`src/rtl/acs_unit4.sv`:
```
// Add-compare-select stage for a K=3 rate-1/2 hard-decision Viterbi decoder.
// Holds normalized path metrics and emits survivor decisions plus best state.
module acs_unit4 #(
    parameter int PM_W    = 8,
    parameter int CNT_W   = 16,
    parameter int INIT_PM = 2**(PM_W-2)
) (
    input  logic                clk,
    input  logic                rst_n,
    input  logic                in_valid,
    input  logic                sof,
    input  logic [15:0]         bm_in,
    output logic                out_valid,
    output logic [3:0]          dec_bits,
    output logic [4*PM_W-1:0]   pm_out,
    output logic [1:0]          best_state,
    output logic [CNT_W-1:0]    sym_cnt
);

    localparam logic [PM_W-1:0] INIT = PM_W'(INIT_PM);

    logic [PM_W-1:0]  r_pm     [4];
    logic [PM_W-1:0]  r_pm_out [4];
    logic             r_ov;
    logic [3:0]       r_dec;
    logic [1:0]       r_best;
    logic [CNT_W-1:0] r_cnt;

    logic [PM_W-1:0]  w_old  [4];
    logic [PM_W:0]    w_c0   [4];
    logic [PM_W:0]    w_c1   [4];
    logic [PM_W:0]    w_min  [4];
    logic [PM_W-1:0]  w_norm [4];
    logic [3:0]       w_dec;
    logic [3:0]       w_big;
    logic             w_sub;
    logic [1:0]       w_best;

    always_comb begin
        for (int s = 0; s < 4; s++) begin
            if (sof)
                w_old[s] = (s == 0) ? '0 : INIT;
            else
                w_old[s] = r_pm[s];
        end
    end

    // Next state n = {u, m} has predecessors 2m (decision 0) and 2m+1.
    for (genvar n = 0; n < 4; n++) begin : g_acs
        localparam int U  = n / 2;
        localparam int P0 = (n % 2) * 2;
        localparam int P1 = P0 + 1;

        assign w_c0[n] = {1'b0, w_old[P0]}
                       + (PM_W+1)'(bm_in[(P0*2+U)*2 +: 2]);
        assign w_c1[n] = {1'b0, w_old[P1]}
                       + (PM_W+1)'(bm_in[(P1*2+U)*2 +: 2]);
        assign w_dec[n] = (w_c1[n] < w_c0[n]);
        assign w_min[n] = w_dec[n] ? w_c1[n] : w_c0[n];
        assign w_big[n] = (w_min[n][PM_W:PM_W-1] != 2'b00);
        assign w_norm[n] = w_sub
            ? {1'b0, w_min[n][PM_W-2:0]}
            : w_min[n][PM_W-1:0];
        assign pm_out[n*PM_W +: PM_W] = r_pm_out[n];
    end

    assign w_sub = &w_big;

    always_comb begin
        w_best = 2'd0;
        for (int s = 1; s < 4; s++) begin
            if (w_norm[s] < w_norm[w_best])
                w_best = 2'(s);
        end
    end

    always_ff @(posedge clk or negedge rst_n) begin
        if (!rst_n) begin
            for (int s = 0; s < 4; s++) begin
                r_pm[s]     <= (s == 0) ? '0 : INIT;
                r_pm_out[s] <= (s == 0) ? '0 : INIT;
            end
            r_ov   <= 1'b0;
            r_dec  <= '0;
            r_best <= '0;
            r_cnt  <= '0;
        end else if (in_valid) begin
            for (int s = 0; s < 4; s++) begin
                r_pm[s]     <= w_norm[s];
                r_pm_out[s] <= w_norm[s];
            end
            r_ov   <= 1'b1;
            r_dec  <= w_dec;
            r_best <= w_best;
            r_cnt  <= sof ? CNT_W'(1) : r_cnt + CNT_W'(1);
        end else begin
            r_ov <= 1'b0;
            if (sof) begin
                for (int s = 0; s < 4; s++)
                    r_pm[s] <= (s == 0) ? '0 : INIT;
                r_cnt <= '0;
            end
        end
    end

    assign out_valid  = r_ov;
    assign dec_bits   = r_dec;
    assign best_state = r_best;
    assign sym_cnt    = r_cnt;

endmodule

```
`config.mk`:
```
export PLATFORM = asap7
export DESIGN_NAME = acs_unit4
export DESIGN_NICKNAME = d
export VERILOG_FILES = /design/src/rtl/acs_unit4.sv
export SDC_FILE = /design/constraint.sdc
export NUM_CORES = 1
export LEC_CHECK = 0
export BUFFER_PORTS_ARGS = -buffer_cell BUFx2_ASAP7_75t_R
export CAP_MARGIN = 20
export CORE_UTILIZATION = 45
export CORNER = TC
export CTS_CLUSTER_SIZE = 16
export DETAILED_ROUTE_END_ITERATION = 8
export PLACE_DENSITY_LB_ADDON = 0.25
export SLEW_MARGIN = 20
export SYNTH_ARGS = -nofsm -noshare
export SYNTH_HDL_FRONTEND = slang
export SYNTH_SLANG_ARGS = --single-unit
export TNS_END_PERCENT = 10
```
`constraint.sdc`:
```
# times in ps, capacitances in fF
create_clock -name clk -period 1340 [get_ports clk]
set_input_delay 268 -clock clk [delete_from_list [all_inputs] [get_ports clk]]
set_output_delay 268 -clock clk [all_outputs]
set_load 1 [all_outputs]
```
==> flow_summary_export.csv, run 1 <==
group,metric,value,unit
route,wl_m2,1023,microns
die,die-area,319.2,sq um
die,die_h,17.87,microns
route,drc,0,
sta,max_freq,836.9,MHz
sta,relSlewSlack,36.19,%
clock_network,cts.path.max_buffers,2,
clock_network,cts_tree,"built",
setup_path,cp-start-kind,"input pin",
placement,portBuffers,74,
route,drt_wl_total,2644,microns
die,core_area,247.8,sq um
global_routing,grt_pass1_wl,4092,microns
yosys,synth.most_common_cell,"INVx1",
sta,worst_pin_slew,204.2,ps
power,vdd_ir_drop_max,1.571,mV
clock_network,numCtsBuffers,9,
yosys,async_flop_share,100.0,%
setup_path,critPathKind,"in -> reg",
placement,gp_congestion,0.5972,
clock_network,cts_resized,0,
clock_network,worstSkewPairLatency,69,ps
die,rows,58,
yosys,syn_area,113.3,sq um
sta,hold_viol_final,0,
setup_path,end_kind,"register",
final_layout,final-seq-area,32.98,sq um
yosys,synth_area_leaders,"DFFASRHQNx1 (29%), NAND2x1 (5.9%), OA21x2 (5.9%)",
route,routed-wl-m4,192,microns
power,p_leak,90.38,nW
final_layout,num-nets-final,1061,
hold_path,hp-class,"reg -> reg",
global_routing,grt_max_degree,53,
yosys,syn_avg_cell_area,0.1257,sq um
setup_path,cp.arrival,1244,ps
yosys,synth_top_area_share,29.12,%
setup_path,critPathMaxFanout,22,
clock_network,cts_setup_buffers,0,
clock_network,cts_sinks,87,
route,viasPerCell,7.572,
global_routing,grt.overflow.total,0,
yosys,synthTopCellsByCount,"INVx1 (112), DFFASRHQNx1 (87), NAND2x1 (77)",
clock_network,root_buffer,"BUFx4",
sta,rsz0062_at_grt,"false",
clock_network,clk_pin_slew_worst_paths,28,ps
route,drtIter0Drc,187,
power,p_per_area,3773,nW/um^2
global_routing,grt_use_total,9.927,%
route,wl_m3,1383,microns
yosys,ys_seq_area_share,29.12,%
flow_run,drv_cap,0,
route,ant_nets,0,
setup_path,crit_required,1389,ps
yosys,ys_types,47,
final_layout,synthToLayoutAreaGrowth,9.705,%
run_status,status,"finished clean",
route,vias,8731,
die,pin_count,75,
route,wl_per_cell,2.293,microns
yosys,synth_cells,901,
final_layout,fin_util,50.15,%
sta,skew,6.607,ps
sta,slew_viol_final,0,
clock_network,cts_hold_buf,0,
die,die_w,17.87,microns
final_layout,drive_above_1_share,32.88,%
yosys,yosys.area.top_type,"DFFASRHQNx1",
yosys,synth_seq_cells,87,
yosys,synth_flop_cell,"DFFASRHQNx1",
global_routing,grt_pass1_vias,7718,
sta,period_share,89.17,%
die,initial_core_util,45.72,%
sta,setup_viol,0,
clock_network,cts-htree-levels,3,
final_layout,n_antenna_cell,0,
yosys,yosysWarnings,1,
power,total_power,0.0004689,W
sta,tns,0,ps
placement,hpwl,2041,microns
route,dr.pass1.iters,4,
sta,min_period,1195,ps
final_layout,n_fill_cell,1414,
final_layout,multi_input_area,71.27,sq um
layer usage:
layer	share of wire, %	track usage [%]
M6	0	0
M5	1.7	1.623
M2	39	23.43
M3	52	21.31
M4	7.3	1.753
M7	0	0
area by class of cell:
| class | count | area share, % |
|---|---|---|
| Clock buffer | 9 | 0.7392 |
| Sequential cell | 87 | 26.54 |
| Timing Repair Buffer | 82 | 4.928 |
| Tap cell | 116 | 2.722 |
| Clock inverter | 6 | 0.6218 |
| Multi-Input combinational cell | 652 | 57.35 |
| Tie cell | 87 | 3.062 |
| Inverter | 114 | 4.036 |
cells in the final DEF, fill, tap and decap left out, types with 31 or more instances in the layout:
cell type,netlist,layout
AO21x1,52,52
DFFASRHQNx1,87,87
NAND2x1,77,77
AND3x1,34,34
OA21x2,66,66
INVx1,112,112
NOR2x1,48,48
OAI21x1,49,49
OR2x2,48,48
BUFx2,38,72
XNOR2x2,31,31
OR3x1,36,36
TIEHIx1,1,87
through the flow:
step                      setup slack, ps  area [sq um]  hold WS, ps  instances
after floorplan                     149.3         117.0        54.79        987
after global placement              89.22         122.6        56.73       1138
after detailed placement            84.00         122.6        57.14       1138
after CTS                           158.7         124.3        56.27       1153
after global routing                114.4         124.3        57.37       1153
final                               145.2         124.3        55.09       1153
registers in the layout (all words and copies together) (netlist names):
register	flops
out_valid	1
best_state	2
sym_cnt	16
dec_bits	4
pm_out	32
r_pm	32
cell families (layout without fill, tap and decap cells):
family / after synthesis / after routing / synth area share [%]
xor gates and xnor gates: 42 / 42 / 5.972
and+or+nand+nor: 333 / 333 / 27.22
DFF: 87 / 87 / 29.12
other: 1 / 87 / 0.03862
AOI/OAI and AO/OA: 259 / 259 / 27.12
buffers and inverters: 161 / 211 / 7.929
adders and majority gates: 18 / 18 / 2.600
critical path: stages:
cell and delay (ps):
BUFx2 36, NOR2x1 46, NAND2x1 20, FAx1 68, INVx1 48, OAI21x1 25
AND3x1 30, OA222x2 36, AOI211x1 41, OAI21x1 70, AO21x1 59, XNOR2x2 47
OR4x1 37, AO21x1 21, OA211x2 68, OA211x2 64, AO21x1 23, OA211x2 38
OA21x2 44, OA22x2 37, MAJx2 30, MAJx2 28, AO211x2 29, NAND2x1 14
report_power, final:
group / switching, W / internal [W] / total, W
registers: 0.0000168 / 0.0000869 / 0.000104
clock network: 0.0000302 / 0.0000147 / 0.0000449
logic: 0.000174 / 0.000146 / 0.000320
total: 0.000221 / 0.000247 / 0.000469
path summary, 6_finish.rpt:
path / slack [ps] / end / start / depth (start not counted)
min in group asynchronous: 208 / sym_cnt[15] / rst_n / 1
worst max-delay path: 145 / best_state[1] / sof / 24
worst min-delay path: 55 / pm_out[15] / pm_out[15] / 1
worst min register to register: 55 / pm_out[15] / pm_out[15] / 1
max in group asynchronous: 957 / pm_out[14] / rst_n / 2
worst max register to register: 337 / best_state[1] / r_pm[24] / 23
No activity file was read; power rests on OpenSTA's default activity.
==> run 2, diff against run 1 <==
ABC_AREA = 1   (was not set)
==> flow_summary_export.csv, run 2 <==
group,metric,value,unit
run_status,status,"finished clean",
route,wl_m2,1149,microns
final_layout,synthToLayoutAreaGrowth,9.086,%
sta,worst_pin_slew,196.5,ps
route,dr.pass1.iters,4,
sta,skew,7.560,ps
global_routing,grt.overflow.total,0,
hold_path,hp-class,"reg -> reg",
route,vias,9812,
yosys,async_flop_share,100.0,%
final_layout,n_antenna_cell,0,
clock_network,cts_sinks,87,
final_layout,drive_above_1_share,18.50,%
yosys,synth_top_area_share,23.76,%
yosys,yosys.area.top_type,"DFFASRHQNx1",
die,die_w,19.56,microns
yosys,synth_cells,1201,
sta,period_share,93.57,%
placement,portBuffers,74,
die,core_area,302.3,sq um
setup_path,path_buf_inv,4,
clock_network,clk_pin_slew_worst_paths,31,ps
sta,relSlewSlack,38.61,%
final_layout,layout_common_cells,"INVx1 (227), NOR2x1 (195), NAND2x1 (171), OAI21x1 (91)",
global_routing,grt_use_total,9.419,%
yosys,synthTopCellsByCount,"INVx1 (228), NOR2x1 (195), NAND2x1 (171)",
yosys,syn_avg_cell_area,0.1156,sq um
clock_network,root_buffer,"BUFx4",
yosys,synth_area_leaders,"DFFASRHQNx1 (24%), NOR2x1 (12%), NAND2x1 (11%)",
setup_path,worstReg2RegEnd,"best_state[1]",
clock_network,cts-htree-levels,3,
setup_path,end_kind,"register",
setup_path,crit_family,"simple AND/OR/NAND/NOR gates",
route,wl_per_cell,1.954,microns
route,ant_nets,0,
sta,hold_viol_final,0,
placement,hpwl,2412,microns
clock_network,numCtsBuffers,9,
yosys,ys_seq_area_share,23.76,%
route,drt_wl_total,2901,microns
placement,placed_area,149.4,sq um
yosys,ys_types,37,
global_routing,grt_pass1_vias,9218,
die,die_h,19.56,microns
setup_path,cp.arrival,1305,ps
placement,gp_congestion,0.6011,
yosys,synth.most_common_cell,"INVx1",
die,rows,64,
final_layout,num-nets-final,1380,
setup_path,slowest_delay,77,ps
setup_path,cp-start-kind,"input pin",
setup_path,critPathMaxFanout,18,
setup_path,crit_start,"sof",
flow_run,drv_cap,0,
clock_network,cts_setup_buffers,0,
global_routing,grt_pass1_wl,4643,microns
setup_path,critPathKind,"in -> reg",
route,drtIter0Drc,136,
power,p_leak,115.5,nW
final_layout,final_common_cell,"INVx1",
setup_path,reg2reg_slack,299,ps
setup_path,ff2ff_path_depth,31,
yosys,synth_seq_cells,87,
route,wl_m3,1456,microns
setup_path,critical_path.endpoint,"best_state[1]",
yosys,yosysWarnings,1,
yosys,synth_flop_cell,"DFFASRHQNx1",
power,total_power,0.0006605,W
route,routed-wl-m4,238,microns
sta,min_period,1254,ps
clock_network,cts_tree,"built",
die,die-area,382.7,sq um
sta,tns,0,ps
clock_network,cts_resized,0,
clock_network,cts.path.max_buffers,2,
setup_path,critPathMostFrequentCell,"NAND2x1",
power,vdd_ir_drop_max,1.481,mV
yosys,syn_area,138.8,sq um
route,drc,0,
final_layout,n_fill_cell,1716,
setup_path,worst_path_max_delay_cell,"AOI21x1",
sta,setup_viol,0,
clock_network,worstSkewPairLatency,71,ps
die,pin_count,75,
final_layout,fin_area,151.4,sq um
power,p_per_area,4362,nW/um^2
global_routing,grt_max_degree,62,
sta,max_freq,797.6,MHz
setup_path,crit_required,1391,ps
die,initial_core_util,45.91,%
route,viasPerCell,6.607,
setup_path,crit_cells,33,
setup_path,reg2reg_from,"r_pm[16]",
clock_network,cts_hold_buf,0,
sta,slew_viol_final,0,
sta,rsz0062_at_grt,"false",
-- run 2: cell count changes in the layout (fill, tap and decap cells not counted), moves of 23 or more --
| cell | change |
|---|---|
| NOR2x1 | +147 |
| INVx1 | +115 |
| NAND2x1 | +94 |
| AOI21x1 | +78 |
| XOR2x2 | +49 |
| OR2x2 | -46 |
| OA21x2 | -45 |
| OAI21x1 | +42 |
| OR3x1 | -33 |
| AO21x1 | +29 |
| OA211x2 | -23 |
-- run 2: stage by stage --
| stage | worst slack [ps] | hold WS (ps) | cells | utilization, % |
|---|---|---|---|---|
| finish | 86.22 | 55.98 | 1485 | 50.08 |
| CTS | 86.37 | 56.10 | 1485 | 50.08 |
| global placement | 23.28 | 57.07 | 1467 | 49.32 |
| global route | 32.69 | 57.44 | 1485 | 50.08 |
| detailed placement | 5.791 | 57.34 | 1469 | 49.42 |
| floorplan | 173.8 | 55.04 | 1287 | - |
-- run 2: routing by layer --
metal	GRT usage [%]	vias up	share of wire, %
M1	-	3905	-
M2	22.08	5413	40
M3	19.74	433	50
M4	2.272	61	8.2
M5	1.536	0	1.9
M6	0	0	0
M7	0	-	0
-- run 2: logic make-up after synthesis --
| family | Yosys count | synth area share, % |
|---|---|---|
| AND/OR/NAND/NOR | 480 | 34.41 |
| AO/OA/AOI/OAI | 287 | 22.27 |
| buffers and inverters | 263 | 9.695 |
| flip-flops | 87 | 23.76 |
| XOR/XNOR | 74 | 8.561 |
| adder cells (fa/ha/maj) | 9 | 1.271 |
| other | 1 | 0.03151 |
-- run 2: power by group --
| part | total (W) | switching (W) | internal, W |
|---|---|---|---|
| registers | 0.0000958 | 0.0000123 | 0.0000835 |
| clock network | 0.0000519 | 0.0000355 | 0.0000164 |
| logic | 0.000513 | 0.000337 | 0.000176 |
| total | 0.000660 | 0.000384 | 0.000276 |
-- run 2: worst register-to-register path, delay by kind of cell (launching register included) --
kind,cells,stage delay [ps]
flops,1,83
buf+inv,2,51
fa+ha+maj,1,45
xor+xnor,1,40
simple gates,17,420
compound gates,10,385
-- run 2: worst min path at each step --
stage / startpoint / end / slack [ps] / cells after the start
after global routing: pm_out[8] / pm_out[8] / 57 / 1
after global placement: pm_out[8] / pm_out[8] / 57 / 1
after detailed placement: pm_out[8] / pm_out[8] / 57 / 1
after floorplan: pm_out[8] / pm_out[8] / 55 / 1
after CTS: pm_out[8] / pm_out[8] / 56 / 1
final: pm_out[8] / pm_out[8] / 56 / 1
-- run 2: final cells by class --
class                   count  area [sq um]  area share (%)
multi-input cells         850         92.32           60.97
clock inverters             7         1.094          0.7222
flip-flops and latches     87         32.98           21.78
inverters                 237         10.51           6.943
repair buffers             80         6.051           3.996
clock buffers               9        0.9185          0.6066
well taps                 128         3.732           2.465
tie cells                  87         3.805           2.513
